**src/rtl/db_uart_rx.sv**
```systemverilog
// Debug UART receiver: 16x-oversampled 8N1 capture behind a two-flop synchroniser,
// buffered in a small FIFO with a valid/ready output and framing/overrun pulses.
module db_uart_rx #(
    parameter int unsigned CLKS_PER_TICK = 27,
    parameter int unsigned FIFO_DEPTH    = 4
) (
    input  logic       clk,
    input  logic       reset,
    input  logic       rxd,
    output logic [7:0] rx_data,
    output logic       rx_valid,
    input  logic       rx_ready,
    output logic       frame_err,
    output logic       overrun,
    output logic       busy
);

    localparam int unsigned TickW = (CLKS_PER_TICK > 1) ? $clog2(CLKS_PER_TICK) : 1;
    localparam int unsigned AddrW = $clog2(FIFO_DEPTH);
    localparam int unsigned PtrW  = AddrW + 1;
    localparam logic [TickW-1:0] TickMax = TickW'(CLKS_PER_TICK - 1);

    typedef enum logic [2:0] {
        StIdle,
        StStart,
        StData,
        StStop,
        StWaitHigh
    } state_e;

    // Synchroniser and tick generator
    logic             sync1_q, sync1_d;
    logic             sync2_q, sync2_d;
    logic             rxs;
    logic [TickW-1:0] tcnt_q, tcnt_d;
    logic             tick;

    // Receiver FSM
    state_e      state_q, state_d;
    logic [3:0]  scnt_q, scnt_d;
    logic [2:0]  bidx_q, bidx_d;
    logic [7:0]  shreg_q, shreg_d;
    logic        busy_q, busy_d;
    logic        frame_err_q, frame_err_d;
    logic        overrun_q, overrun_d;
    logic        good_frame;

    // Receive FIFO
    logic [PtrW-1:0] wr_ptr_q, wr_ptr_d;
    logic [PtrW-1:0] rd_ptr_q, rd_ptr_d;
    logic [7:0]      mem_q [FIFO_DEPTH];
    logic [7:0]      mem_d [FIFO_DEPTH];
    logic            empty;
    logic            full;
    logic            push;
    logic            pop;

    always_comb begin
        sync1_d = rxd;
        sync2_d = sync1_q;
        rxs     = sync2_q;
        tick    = (tcnt_q == TickMax);
        tcnt_d  = tick ? '0 : tcnt_q + TickW'(1);
    end

    always_comb begin
        state_d     = state_q;
        scnt_d      = scnt_q;
        bidx_d      = bidx_q;
        shreg_d     = shreg_q;
        frame_err_d = 1'b0;
        good_frame  = 1'b0;

        if (tick) begin
            case (state_q)
                StIdle: begin
                    if (!rxs) begin
                        state_d = StStart;
                        scnt_d  = 4'd0;
                    end
                end
                StStart: begin
                    scnt_d = scnt_q + 4'd1;
                    if (scnt_q == 4'd7) begin
                        // Mid start bit: a line already back high was only a glitch.
                        if (!rxs) begin
                            state_d = StData;
                            scnt_d  = 4'd0;
                            bidx_d  = 3'd0;
                        end else begin
                            state_d = StIdle;
                        end
                    end
                end
                StData: begin
                    scnt_d = scnt_q + 4'd1;
                    if (scnt_q == 4'd15) begin
                        shreg_d = {rxs, shreg_q[7:1]};
                        bidx_d  = bidx_q + 3'd1;
                        if (bidx_q == 3'd7) begin
                            state_d = StStop;
                            scnt_d  = 4'd0;
                        end
                    end
                end
                StStop: begin
                    scnt_d = scnt_q + 4'd1;
                    if (scnt_q == 4'd15) begin
                        if (rxs) begin
                            good_frame = 1'b1;
                            state_d    = StIdle;
                        end else begin
                            frame_err_d = 1'b1;
                            state_d     = StWaitHigh;
                        end
                    end
                end
                StWaitHigh: begin
                    // Hold off until the line idles so a break cannot restart reception.
                    if (rxs) begin
                        state_d = StIdle;
                    end
                end
                default: begin
                    state_d = StIdle;
                end
            endcase
        end

        busy_d = (state_d != StIdle);
    end

    always_comb begin
        empty    = (wr_ptr_q == rd_ptr_q);
        full     = (wr_ptr_q[PtrW-1] != rd_ptr_q[PtrW-1]) &&
                   (wr_ptr_q[AddrW-1:0] == rd_ptr_q[AddrW-1:0]);
        rx_valid = !empty;
        rx_data  = mem_q[rd_ptr_q[AddrW-1:0]];
        pop      = rx_valid && rx_ready;
        // A pop in the same cycle frees the slot, so a full FIFO still takes the byte.
        push      = good_frame && (!full || pop);
        overrun_d = good_frame && full && !pop;

        wr_ptr_d = push ? wr_ptr_q + PtrW'(1) : wr_ptr_q;
        rd_ptr_d = pop ? rd_ptr_q + PtrW'(1) : rd_ptr_q;

        mem_d = mem_q;
        if (push) begin
            mem_d[wr_ptr_q[AddrW-1:0]] = shreg_q;
        end
    end

    always_ff @(posedge clk) begin
        if (reset) begin
            sync1_q     <= 1'b1;
            sync2_q     <= 1'b1;
            tcnt_q      <= '0;
            state_q     <= StIdle;
            scnt_q      <= 4'd0;
            bidx_q      <= 3'd0;
            shreg_q     <= 8'h00;
            busy_q      <= 1'b0;
            frame_err_q <= 1'b0;
            overrun_q   <= 1'b0;
            wr_ptr_q    <= '0;
            rd_ptr_q    <= '0;
            mem_q       <= '{default: 8'h00};
        end else begin
            sync1_q     <= sync1_d;
            sync2_q     <= sync2_d;
            tcnt_q      <= tcnt_d;
            state_q     <= state_d;
            scnt_q      <= scnt_d;
            bidx_q      <= bidx_d;
            shreg_q     <= shreg_d;
            busy_q      <= busy_d;
            frame_err_q <= frame_err_d;
            overrun_q   <= overrun_d;
            wr_ptr_q    <= wr_ptr_d;
            rd_ptr_q    <= rd_ptr_d;
            mem_q       <= mem_d;
        end
    end

    assign busy      = busy_q;
    assign frame_err = frame_err_q;
    assign overrun   = overrun_q;

endmodule

```
**config.mk**
```make
export PLATFORM = ihp-sg13g2
export DESIGN_NAME = db_uart_rx
export DESIGN_NICKNAME = d
export VERILOG_FILES = /design/src/rtl/db_uart_rx.sv
export SDC_FILE = /design/constraint.sdc
export NUM_CORES = 1
export LEC_CHECK = 0
export ABC_AREA = 1
export CORE_MARGIN = 22
export CORE_UTILIZATION = 50
export CTS_CLUSTER_DIAMETER = 150
export CTS_CLUSTER_SIZE = 6
export DETAILED_ROUTE_END_ITERATION = 16
export DONT_BUFFER_PORTS = 1
export GPL_TIMING_DRIVEN = 0
export MAX_ROUTING_LAYER = Metal4
export PLACE_DENSITY_LB_ADDON = 0.1
export SYNTH_ARGS = -nofsm -noshare
export SYNTH_HDL_FRONTEND = slang
export SYNTH_SLANG_ARGS = --single-unit
```
**constraint.sdc**
```tcl
create_clock -name clk -period 1.7 [get_ports clk]
set_clock_uncertainty 0.2 [all_clocks]
set_input_delay 0.085 -clock clk [delete_from_list [all_inputs] [get_ports clk]]
set_output_delay 0.085 -clock clk [all_outputs]
set_load 0.1 [all_outputs]
```
# Word-level counts from Yosys, hierarchy flattened
# Index checks and enable logic that the tools add are counted.
dict set report totals {
  inputBits 4
  register_bits 66
  wordCells 94
}
dict set report classes {
  eq_ne 15
  n_mux 31
  bitwise 5
  reduce_logical 19
  order_cmp 3
  add_sub_neg 5
}
# op count
set ops {}
lappend ops {{3-bit two-way mux} 11}
lappend ops {{32-bit bitwise mux} 1}
lappend ops {{8-bit two-way mux} 3}
lappend ops {{4-bit two-way mux} 5}
lappend ops {{8-bit binary-select mux with 2-bit select} 1}
lappend ops {{8-bit demux with 2-bit select} 1}
lappend ops {{4-bit one-hot mux with 4 select lines} 1}
lappend ops {{3-bit one-hot mux with 5 select lines} 1}
lappend ops {{3-bit by 1-bit adder with 3-bit output, second input constant} 3}
lappend ops {{2-bit inequality test, second input constant} 4}
lappend ops {{3-bit by 2-bit equality test with 1-bit output, second input constant} 2}
lappend ops {{3-bit equality test, second input constant} 2}
lappend ops {{3-bit greater-or-equal comparator, second input constant} 2}
lappend ops {{1-bit logical AND} 6}
lappend ops {{2-bit inverter with 3-bit output} 2}
lappend ops {{3-bit one-hot mux with 2 select lines} 1}
lappend ops {{3-bit AND reduction} 2}
lappend ops {{5-bit by 1-bit adder with 5-bit output, second input constant} 1}
lappend ops {{5-bit equality test, second input constant} 1}
lappend ops {{1-bit two-way mux} 5}
lappend ops {{5-bit AND reduction} 1}
lappend ops {{4-bit by 1-bit adder with 4-bit output, second input constant} 1}
lappend ops {{4-bit by 3-bit equality test with 1-bit output, second input constant} 1}
lappend ops {{4-bit equality test, second input constant} 1}
lappend ops {{other kinds (15)} 19}

# Longest topological paths before layout
# Gate-level depths: netlist of the first run.
dict set report logic_depth {
  ltp_word 6
  mapped_depth 9
  depth_no_buf 9
}

# Worst setup path after synthesis of the first run
# OpenSTA, ideal clock, no wires.
dict set report synth_timing {
  path_kind {reg-to-reg}
  start {register tcnt_q[3]}
  end {register mem_q[8] in the netlist's numbering}
  stages_incl_launch_ff 10
  arrival_ns 1.090
  setup_slack_ns 0.289
  setup_ns 0.121
  period_less_slack_ns 1.411
  cell_sequence {dfrbpq_1 inv_1 nor2_1 nor2b_2 nand3_1 nor3_2 buf_2 nand2_2 nand2b_1 nor2b_1}
}
dict set report synth_between {
  elab_chain_cells 3
}
# element line_no
set synth_lines {}
lappend synth_lines {{start, declared} 35} ;# logic [TickW-1:0] tcnt_q, tcnt_d;
lappend synth_lines {{start signal, assigned} 171} ;# tcnt_q <= tcnt_d;
lappend synth_lines {{5-bit equality test} 62} ;# tick = (tcnt_q == TickMax);
lappend synth_lines {{1-bit two-way mux} 74} ;# if (tick) begin
lappend synth_lines {{1-bit logical AND} 141} ;# push = good_frame && (!full || pop);
lappend synth_lines {{end signal, assigned} 181} ;# mem_q <= mem_d;
lappend synth_lines {{end, declared} 51} ;# logic [7:0] mem_q [FIFO_DEPTH];
# Every way passes these cells.
# A chain may end at the register's enable or synchronous reset.

# Worst setup path in the final report of the first run
dict set report layout_timing {
  start {register state_q[2]}
  end {register mem_q[7] in the netlist's numbering}
}
dict set report layout_between {
  elab_chain_cells 4
}
# element line_no
set layout_lines {}
lappend layout_lines {{start, declared} 39} ;# state_e state_q, state_d;
lappend layout_lines {{start signal, assigned} 158} ;# state_q <= StIdle;
lappend layout_lines {{start signal, assigned} 172} ;# state_q <= state_d;
lappend layout_lines {{3-bit by 2-bit equality test with 1-bit output} 75} ;# case (state_q)
lappend layout_lines {{1-bit two-way mux} 75}
lappend layout_lines {{1-bit two-way mux} 74}
lappend layout_lines {{1-bit logical AND} 141}
# Every way passes these cells.

==> results, run 1 <==
- The run finished, with violations left.
- The checks that failed: fanout limit.
- The cell count after synthesis is 422.
- The post-layout minimum cycle time is 1.62 ns.
- The mapped cell area is 6180 sq um.
- The final critical path takes up between 90% and 100% of the cycle.
- The wire length of the first global-routing pass is around 18000 microns.
- At the later pin of the worst-skew pair, clock insertion delay measures around 0.34 ns.
- The count of cells in the finished layout, fillers not included, comes to 556.
- After detailed routing, the average wire length per cell comes to ~20 microns.
- Of the cells placed in the final design, the portion with a size suffix greater than 1 is 11.7%.
- Setup violations remaining at the end of the flow were counted as 0.
- Dividing total power by cell area gives a power density of 437 nW/um^2.
- The required time of the critical path is 1.71 ns.
- The total number of placement rows is 29.
- Static timing analysis puts the maximum clock frequency at 618 MHz.
- The initial core utilization is 50.9%.
- Data arrives at the worst endpoint at 1.63 ns.
- From synthesis to final layout, the design area changed by 24.7%.
- Entering global routing, the biggest net connects 17 pins.
- Summed over all nets, the half-perimeter wirelength after detailed placement is about 8200 microns.
- The final RePlAce weighted congestion is 0.584.
- The synthesized netlist contains 23 unique library cells.
- 16 I/O pins were placed.
- Of all cell types, the one taking the most synthesized area is sg13g2_dfrbpq_1.
- After the first detailed-routing iteration, the DRC count stood at ~180.
- In this run the static leakage power is 0.313 uW.
- The floorplan step defined a core boundary enclosing ~12000 sq um.
- Summing the sequential cell areas from Yosys gives 52.3% of the chip area.
- The worst pin sits at a relative slew slack of 81.9%.
- The layout filler cell count is between 600 and 700.
- The startpoint of the worst hold path is reset.
- The most frequent cell on the critical path is sg13g2_buf_8.
- The tree is rooted in a sg13g2_buf_4.
- The area enclosed by the die boundary is 24100 sq um.
- In this run the remaining antenna-violating nets after routing total 0.
- After clock tree synthesis, the clock-pin slew on the worst setup and hold paths is 0.03 ns.
- The library cell used most frequently in the layout, excluding fill and tap cells, is sg13g2_nand2_1.
- The slowest stage cell on the critical path is sg13g2_dfrbpq_1.
- The final-report hold violation count is 0.
- The mean instance size in the synthesized netlist is between 10 and 15 sq um.
- The worst setup path is launched from a flip-flop.
- After routing, the total negative slack on setup checks comes to 0 ns.
- By area the synthesized netlist is led by sg13g2_dfrbpq_1, sg13g2_nand2_1, sg13g2_nand3_1, sg13g2_nor2b_1, sg13g2_nand2b_1.
- Among cell families on the critical path, the largest total delay comes from simple AND/OR/NAND/NOR gates.
- The launch instance of the worst register-to-register path is state_q[2].
- In this run the number of H-tree levels came out at 4.
- In the layout the commonest cells are sg13g2_nand2_1, sg13g2_tiehi, sg13g2_dfrbpq_1.
- The total grt overflow is 0.
- The number of antenna diodes in the final layout is 0.
- The number of antenna violations at the first check in global routing was 0.
- The worst setup path startpoint is state_q[2].
- The path type of the worst min-delay path is input port to flip-flop.
- On the worst path, the slowest cell contributes a delay of ~0.2 ns.
- In the final layout, flip-flops and latches occupy 3240 sq um.
- The quantity of I/O buffers inserted on ports is 0.
- The tree built by TritonCTS fans out to 66 sinks.
- The number of global-route vias before repair came to 3064.
- The number of buffers and inverters on the critical path is 4.
- Among all flip-flop cells after synthesis, the most frequent one is sg13g2_dfrbpq_1.
- The total instance count after detailed placement is 506.
- The CTS tree is built.
- The critical-path maximum fanout is 6.
- The vertical die dimension is 155 microns.
- Across the VDD grid, the largest voltage drop is 0.00540 V.
- Tap insertion was completed with 0 tapcells.
- After detailed routing, the number of vias per cell comes to between 5 and 6.
- Walking the worst path, the cells encountered are inv_1, nand2_1, nor2_2, nand3_1, nor3_2, buf_2, buf_8, nand2_2, buf_8, nand2b_1, nor2b_1.
- The final layout contains routed wiring with a total length of 11200 microns.
- The routed layout has 2944 vias.
- In the final layout, the multi-input gates occupy 2690 sq um.
- The die span in x is 155 microns.
- The iteration count of the initial detailed-routing pass is 4.
- The kind of end point of the critical path is a flip-flop.
- The total global routing track utilization is 9.34%.
- In the routed design, unresolved DRC markers number 0.
- The kind of critical path is flip-flop to flip-flop.
- The number of nets at the end of the flow is between 500 and 600.
- The buffer depth of the longest clock path is 2.
- Max-cap violations in this run came to 0.
- The total power is 3370 uW.
- The number of clock buffers inserted by TritonCTS is 17.
- In this run, synthesis produced a sequential element count of 66.
- The number of max-slew violations in the final report is 0.
- The max-fanout violation count came to 1.
- For this run, the number of Yosys warnings is 1.
- The pin slew with the least headroom to its limit is 0.454 ns.
- After synthesis, the largest area contributor takes up 52.3% of total cell area.
[state kept, by name (all words and copies together) (netlist names)]
signal / count
mem_q: 32
shreg_q: 8
tcnt_q: 5
scnt_q: 4
bidx_q: 3
rd_ptr_q: 3
state_q: 3
wr_ptr_q: 3
busy: 1
frame_err: 1
overrun: 1
rxs: 1
sync1_q: 1
[cell usage after synthesis (2+ instances only)]
master,count
sg13g2_nand2_1,76
sg13g2_a21oi_1,29
sg13g2_nor3_1,11
sg13g2_a22oi_1,8
sg13g2_o21ai_1,20
sg13g2_nor2b_1,38
sg13g2_xnor2_1,6
sg13g2_nand2_2,4
sg13g2_inv_1,39
sg13g2_buf_1,15
sg13g2_nor2_1,25
sg13g2_and2_1,2
sg13g2_nand3_1,45
sg13g2_dfrbpq_1,66
sg13g2_nand2b_1,30
[kinds of logic after synthesis]
logic type	count (synthesis)	share of synthesized area [%]
other	1	0.117
and+or+nand+nor	236	32.0
AOI/OAI and AO/OA	57	8.59
DFF	66	52.3
buffers and inverters	55	5.34
xor gates and xnor gates	7	1.64
[routing by layer]
layer | GRT usage [%] | routed length (microns) | vias up
Metal1 | - | - | 1612
Metal2 | 16.5 | 5880 | 1271
Metal4 | 0 | 336 | 0
Metal5 | - | 0 | -
Metal3 | 11.0 | 4950 | 61
[through the flow]
stage	setup WS [ns]	hold WS [ns]	area [sq um]	util, %
after floorplan	0.289	-0.0563	6660	-
after global placement	-0.0201	-0.0510	6660	54.8
after detailed placement	-0.243	-0.0509	6790	55.9
after CTS	-0.00571	0.00281	7470	61.5
after global routing	-0.0299	0.0357	7710	63.4
final	0.0830	0.0518	7710	63.4
[what timing repair did]
| item | 4_1_cts | 5_1_grt |
|---|---|---|
| setup buffers | 8 | 7 |
| pin swaps | 6 | 7 |
| endpoints found under the setup margin | 38 | 47 |
| endpoints found under the hold margin | 23 | 1 |
| hold buffers | 3 | 1 |
| gates resized for setup | 20 | 33 |
[power breakdown]
part           internal, uW  switching (uW)
registers              2100            3.12
logic                  19.8            46.7
clock network           734             463
[final timing paths]
path / endpoint / slack [ns] / cells past startpoint
max: mem_q[7] / 0.08 / 11
min: rd_ptr_q[0] / 0.05 / 2
max reg2reg: mem_q[7] / 0.08 / 11
min reg2reg: rxs / 0.07 / 1
[cell type report]
class / count / area share [%]
Tie cell: 66 / 6.21
Timing Repair Buffer: 38 / 6.17
Buffer: 16 / 1.84
Sequential cell: 66 / 42.0
Clock buffer: 17 / 5.08
Clock inverter: 14 / 0.988
Inverter: 39 / 2.85
Multi-Input combinational cell: 300 / 34.8
No activity file was read; power rests on OpenSTA's default activity.
==> run 2: changes to the inputs <==
--- a/config.mk
+++ b/config.mk
@@ -8,6 +8,7 @@
 export ABC_AREA = 1
 export CORE_MARGIN = 22
 export CORE_UTILIZATION = 50
+export CTS_BUF_LIST = sg13g2_buf_8
 export CTS_CLUSTER_DIAMETER = 150
 export CTS_CLUSTER_SIZE = 6
 export DETAILED_ROUTE_END_ITERATION = 16
==> results, run 2 (synthesis gave the netlist of run 1 again) <==
- The library cell used most frequently in the layout, excluding fill and tap cells, is sg13g2_nand2_1.
- The flow ran to the end, but the final reports show violations.
- The synthesis-to-finish area growth is 22.1%.
- STA classifies the critical path endpoint as a flip-flop.
- The remaining routing DRC violations is 0.
- Data arrives at the worst endpoint at 1.50 ns.
- The largest registers in the layout are mem_q: 32 flops, shreg_q: 8 flops, tcnt_q: 5 flops.
- Entering global routing, the biggest net connects 17 pins.
- After floorplanning, the core was divided into 29 placement rows.
- The peak ir drop on the vdd network is 0.00538 V.
- At the end of routability-driven placement, the weighted congestion stood at 0.584.
- In this design, the critical path's most frequently occurring cell is sg13g2_buf_2.
- The final reports fail on fanout limit.
- For this design, the slowest cell found on the critical path is sg13g2_dfrbpq_1.
- Setup violations remaining at the end of the flow were counted as 0.
- The tree is rooted in a sg13g2_buf_8.
- For the pin with the worst max-slew slack, the measured transition is 0.454 ns.
- The core region is 12200 sq um.
- Setup repair after global routing could not meet its margin everywhere.
- The total negative setup slack is 0 ns.
- The clock sink count is 66.
- The placed wire-length estimate is 8150 microns.
- The area of the multi-input gates is 2670 sq um.
- The buffer depth of the longest clock path is 2.
- The fmax is 625 MHz.
- The initial utilization of the core area, before any placement, comes to 50.9%.
- The number of global-route vias before repair is 3071.
- The CTS tree is built.
- The required time of the critical path is 1.60 ns.
- On the worst path, the slowest cell contributes a delay of 0.20 ns.
- The final cell count without fillers is 550.
- The critical-path maximum fanout is 8.
- Walking the worst path, the cells encountered are inv_1, nand2_1, nor2_1, nand3_1, nor3_2, buf_2, buf_2, nand2_2, nand2b_1, nor2b_1.
- The final hold slack is around 0.070 ns.
- The layout filler cell count is between 600 and 700.
- The global routing usage on Metal4 is 0%.
- The wire length of the first global-routing pass is roughly 18000 microns.
- Global routing consumed, on the Metal3 layer, 11.1% of the routing resources.
- The sequential cells in the finished layout cover a total of 3240 sq um.
- For this run, the detailed router's first-pass iteration total came to 4.
- The floorplan step set the die width to 155 microns.
- In the finished design, the share of the clock period the worst path needs comes to between 90 and 100%.
- The number of nets at the end of the flow is 542.
- Summed over all layers, the global routing overflow is 0.
- The smallest clock period supported by the final layout is computed as roughly 1.6 ns.
- The Metal2 track demand over resource in global routing is 16.2%.
- At the placement stage, the worst setup path has a slack of -0.243 ns.
- The worst register-to-register path has a depth of 10.
- The layer flagged by global routing as most heavily used is Metal2.
- For this design the ratio of total power to cell area is 448 nW/um^2.
- From bottom edge to top edge, the die measures 155 microns.
- The reg-to-reg critical path endpoint is mem_q[23].
- The tool flagged a number of max-cap violations equal to 0.
- The detailed router placed 2892 vias in this run.
- The leakage dissipation is roughly 0.32 uW.
- The startpoint of the worst hold path is sync1_q.
- The register with the most flip-flops in the layout has 32 of them.
- The routed wire length is 11000 microns.
- The number of placed instances, taps included, is 506.
- The number of antenna violations at the first check in global routing is 0.
- Of the cells placed in the final design, the portion with a size suffix greater than 1 is around 9.8%.
- The critical path starts at state_q[2].
- The relative slew slack is 81.9%.
- The area enclosed by the die boundary is 24100 sq um.
- Port buffering added 0 buffers.
- The internal reg-to-reg setup slack is 0.10 ns.
- The top cell types in the final layout, fill and taps aside, are sg13g2_nand2_1, sg13g2_tiehi, sg13g2_dfrbpq_1.
- In this run the number of H-tree levels came out at 4.
- The detail route stage leaves a number of antenna-violating nets equal to 0.
- Global routing used 9.27% of the available tracks across all layers.
- The max-fanout violation count is 1.
- Dividing the detail-routed via count by the number of cells gives between 5 and 6.
- More flip-flops sit in one register than any other, and that register is mem_q.
- The final-report hold violation count is 0.
- The number of max-slew violations in the final report is 0.
- The number of tapcells is 0.
- The worst-skew pair later-pin latency is 0.22 ns.
- In this run the worst hold path is classified as flip-flop to flip-flop.
- The number of antenna cells inserted is 0.
- The starting DRC count in detailed routing is approximately 180.
- The critical path launch point type is a flip-flop.
- In this run the critical register-to-register path is launched from state_q[2].
- The kind of critical path is flip-flop to flip-flop.
- The capture point of the critical path is mem_q[23].
- The slack of the critical path is 0.101 ns.
- TritonCTS created 17 clock buffers.
- After detailed routing, the average wire length per cell comes to 20.0 microns.
- The clock-pin slew reported for the worst setup and hold paths after clock tree synthesis is around 0.03 ns.
- The number of ports placed on the die boundary is 16.
-- run 2: changes by cell type in the layout (fill, tap and decap cells not counted), sizes merged --
cell         previous run  this run
dlygate4sd3             4         3
buf                    67        62
-- run 2: power by group --
part	switching, uW	internal, uW	total, uW
Sequential	3.12	2110	2110
Combinational	46.0	18.5	64.5
Clock	461	751	1210
Total	510	2870	3390
-- run 2: how the worst min path moves through the flow --
stage	endpoint	cells after the start	slack (ns)
detailed placement	rd_ptr_q[0]	1	-0.05
floorplan	rd_ptr_q[0]	1	-0.06
CTS	rxs	1	0.07
global route	rxs	1	0.10
global placement	rd_ptr_q[0]	1	-0.05
finish	rxs	1	0.07
-- run 2: critical path, delay by kind of cell, from the launching register on --
family / cells / cell delay (ns)
buffers and inverters: 3 / 0.28
DFF: 1 / 0.20
and+or+nand+nor: 7 / 0.80
-- run 2: per-layer routing --
layer   up-vias  routed length [microns]
Metal3       54                     5000
Metal2     1243                     5710
Metal5        -                        0
Metal1     1595                        -
Metal4        0                      280
-- run 2: final cells by class --
type | instances | share of cell area [%]
flip-flops and latches | 66 | 42.9
plain buffers | 16 | 1.56
inverters | 39 | 2.84
repair buffers | 32 | 4.76
tie cells | 66 | 6.34
clock buffers | 17 | 5.31
multi-input cells | 300 | 35.3
clock inverters | 14 | 1.01
-- run 2: repair_timing --
action,4_1_cts,5_1_grt
gates resized for setup,15,18
pin swaps,6,6
setup buffers,6,4
endpoints found under the hold margin,11,0
hold buffers,3,0
endpoints found under the setup margin,38,48
-- run 2: stage by stage --
stage	area, sq um	util (%)	total power [uW]
finish	7550	62.1	3390
floorplan	6660	-	2170
CTS	7440	61.2	3400
global route	7550	62.1	3480
global placement	6660	54.8	2180
detailed placement	6790	55.9	2180
==> run 3: changes to the inputs <==
--- a/config.mk
+++ b/config.mk
@@ -6,7 +6,8 @@
 export NUM_CORES = 1
 export LEC_CHECK = 0
 export ABC_AREA = 1
-export CORE_MARGIN = 22
+export CAP_MARGIN = 10
+export CORE_MARGIN = 20
 export CORE_UTILIZATION = 50
 export CTS_BUF_LIST = sg13g2_buf_8
 export CTS_CLUSTER_DIAMETER = 150
@@ -16,6 +17,7 @@
 export GPL_TIMING_DRIVEN = 0
 export MAX_ROUTING_LAYER = Metal4
 export PLACE_DENSITY_LB_ADDON = 0.1
+export REMOVE_ABC_BUFFERS = 1
 export SYNTH_ARGS = -nofsm -noshare
 export SYNTH_HDL_FRONTEND = slang
 export SYNTH_SLANG_ARGS = --single-unit
==> results, run 3 (synthesis gave the netlist of run 1 again) <==
- The run finished, with violations left.
- The final reports fail on fanout limit.
- The largest stage delay on the critical path is about 0.19 ns.
- In the layout the commonest cells are sg13g2_nand2_1, sg13g2_tiehi, sg13g2_dfrbpq_1.
- The total global routing track utilization is 9.77%.
- The clock-pin slew reported for the worst setup and hold paths after clock tree synthesis is 0.03 ns.
- The most frequent cell on the critical path is sg13g2_buf_8.
- The first global-routing pass estimated 18300 microns of wire.
- The worst-skew pair later-pin latency is 0.23 ns.
- The share of final-layout standard cells stronger than drive strength 1 is approximately 11%.
- For the worst setup path, the data required time is roughly 1.6 ns.
- The total negative setup slack is 0 ns.
- The critical path is of the flip-flop to flip-flop type.
- The iteration count of the initial detailed-routing pass is 4.
- The max-capacitance violation count is 0.
- STA classifies the critical path endpoint as a flip-flop.
- The core region area is 11700 sq um.
- The vertical die dimension is 151 microns.
- The family with the most delay on the worst path is simple AND/OR/NAND/NOR gates.
- The number of max-slew violations in the final report was 0.
- The reg-to-reg critical path endpoint is mem_q[12].
- The clock passes through at most 2 buffers.
- The sequential cells in the finished layout cover a total of 3240 sq um.
- The fraction of the cycle the final worst path needs is ~93%.
- From left edge to right edge, the die measures 151 microns.
- The max-fanout violation count is 1.
- In this run the critical register-to-register path is launched from state_q[2].
- The internal reg-to-reg setup slack is 0.11 ns.
- The cell chosen for the clock root is sg13g2_buf_8.
- The number of tapcells is 0.
- The leakage dissipation is 0.297 uW.
- The register with the most flip-flops in the final layout is mem_q.
- The initial core utilization is 52.7%.
- The synthesis-to-finish area growth is 22.1%.
- The total power density per cell area is 449 nW/um^2.
- The number of clock buffers inserted by TritonCTS is 17.
- After global routing the overflow that remains totals 0.
- The end point of the worst hold path is rxs.
- In this run the worst hold path is classified as flip-flop to flip-flop.
- The remaining antenna violation count is 0.
- The arrival time at the worst endpoint is roughly 1.5 ns.
- The relative slew slack is 82.8%.
- The post-layout minimum cycle time is 1.59 ns.
- The total number of placement rows is 28.
- The largest net degree at the start of global routing is 17.
- The register with the most flip-flops in the layout has 32 of them.
- The number of antenna diodes in the final layout is 0.
- The routed via count divided by cell count is 5.38.
- The placement-stage worst setup slack is -0.433 ns.
- The number of global-route vias before repair is 3056.
- The area enclosed by the die boundary is 22900 sq um.
- The routed wire length is 11500 microns.
- The placed wire-length estimate is 8110 microns.
- The critical path launch point type is a flip-flop.
- The final-report hold violation count was 0.
- The total via count in the routed design is 2935.
- The slack of the critical path is 0.113 ns.
- The number of buffer and inverter instances along the worst setup path is 5.
- The multi-input combinational cells in the finished layout cover a total of roughly 2700 sq um.
- The critical-path maximum fanout is 8.
- TritonCTS built the clock tree.
- The first routing iteration left 214 violations.
- The pin slew with the least headroom to its limit is 0.431 ns.
- The clock sink count is 66.
- The congestion estimate from routability-driven global placement came to 0.585.
- The remaining routing DRC violations is 0.
- The number of antenna violations at the first check in global routing is 0.
- The critical path goes through inv_1, nand2_2, nor2_2, nand3_1, nor3_2, buf_2, buf_8, buf_8, nand2_2, buf_8, nand2b_1, nor2b_2.
- The number of cells on the worst reg-to-reg path is 12.
- Derived from the worst setup path, the maximum achievable clock frequency is 630 MHz.
- The startpoint of the worst hold path is sync1_q.
- The number of setup violations in the final report is 0.
- For this run, the post-layout net count is between 500 and 600.
- 16 I/O pins were placed.
- The worst-case IR drop observed on VDD is 0.00730 V.
- The largest registers in the layout are mem_q: 32 flops, shreg_q: 8 flops, tcnt_q: 5 flops.
- The count of buffers added on input and output ports is 0.
- The layout filler cell count is approximately 620.
- The mean routed wirelength per cell is 21.0 microns.
- The H-tree was split into 4 levels.
- Among all stages on the critical path, the largest delay is contributed by sg13g2_dfrbpq_1.
- The number of cells on the worst hold path is 1.
[run 3: cell types whose count changed in the layout (fill, tap and decap cells not counted)]
cell and delta:
sg13g2_or2_2 +1, sg13g2_inv_2 -1, sg13g2_inv_1 +1, sg13g2_buf_1 -8, sg13g2_buf_2 +3, sg13g2_nand2_1 -1
sg13g2_buf_8 +1, sg13g2_nand2_2 +1, sg13g2_or2_1 -1
[run 3: report_power, final]
part	switching (uW)	internal (uW)
sequential	3.18	2110
combinational	45.0	18.4
clock	462	751
total	511	2880
[run 3: how the worst max path moves through the flow]
stage / start / to / slack, ns / cells past startpoint
6_report: state_q[2] / mem_q[12] / 0.11 / 12
5_1_grt: state_q[2] / mem_q[11] / -0.001 / 12
4_1_cts: tcnt_q[3] / mem_q[20] / 0.009 / 11
3_5_place_dp: tcnt_q[3] / mem_q[11] / -0.43 / 12
3_3_place_gp: tcnt_q[3] / mem_q[20] / -0.99 / 8
2_1_floorplan: tcnt_q[3] / mem_q[0] / -0.27 / 8
[run 3: cell type report]
type	instances	share of cell area, %
clock inverter	14	1.01
inverter	39	2.81
tie	66	6.35
multi-input combinational	300	35.4
clock buffer	17	5.31
sequential	66	42.9
timing repair buffer	44	6.23
[run 3: per-stage QoR]
step	utilization, %	hold slack [ns]	total power, uW	std cells	area (sq um)
floorplan	-	-0.0623	2170	471	6540
global placement	55.7	-0.0440	2180	471	6540
detailed placement	57.4	-0.0436	2180	498	6730
CTS	63.6	0.0672	3400	543	7470
global route	64.3	0.0802	3470	546	7550
finish	64.3	0.0641	3390	546	7550
[run 3: what timing repair did]
| item | CTS | global route |
|---|---|---|
| hold buffers | 3 | 0 |
| pin swaps | 2 | 2 |
| gates resized for setup | 23 | 15 |
| endpoints found under the hold margin | 15 | 0 |
| setup buffers | 11 | 3 |
| setup endpoints to repair | 43 | 47 |
[run 3: routing by layer]
| layer | GRT usage (%) | vias to the layer above | routed length (microns) |
|---|---|---|---|
| Metal1 | - | 1584 | - |
| Metal2 | 17.1 | 1277 | 5810 |
| Metal3 | 11.7 | 74 | 5150 |
| Metal4 | 0 | 0 | 514 |
| Metal5 | - | - | 0 |
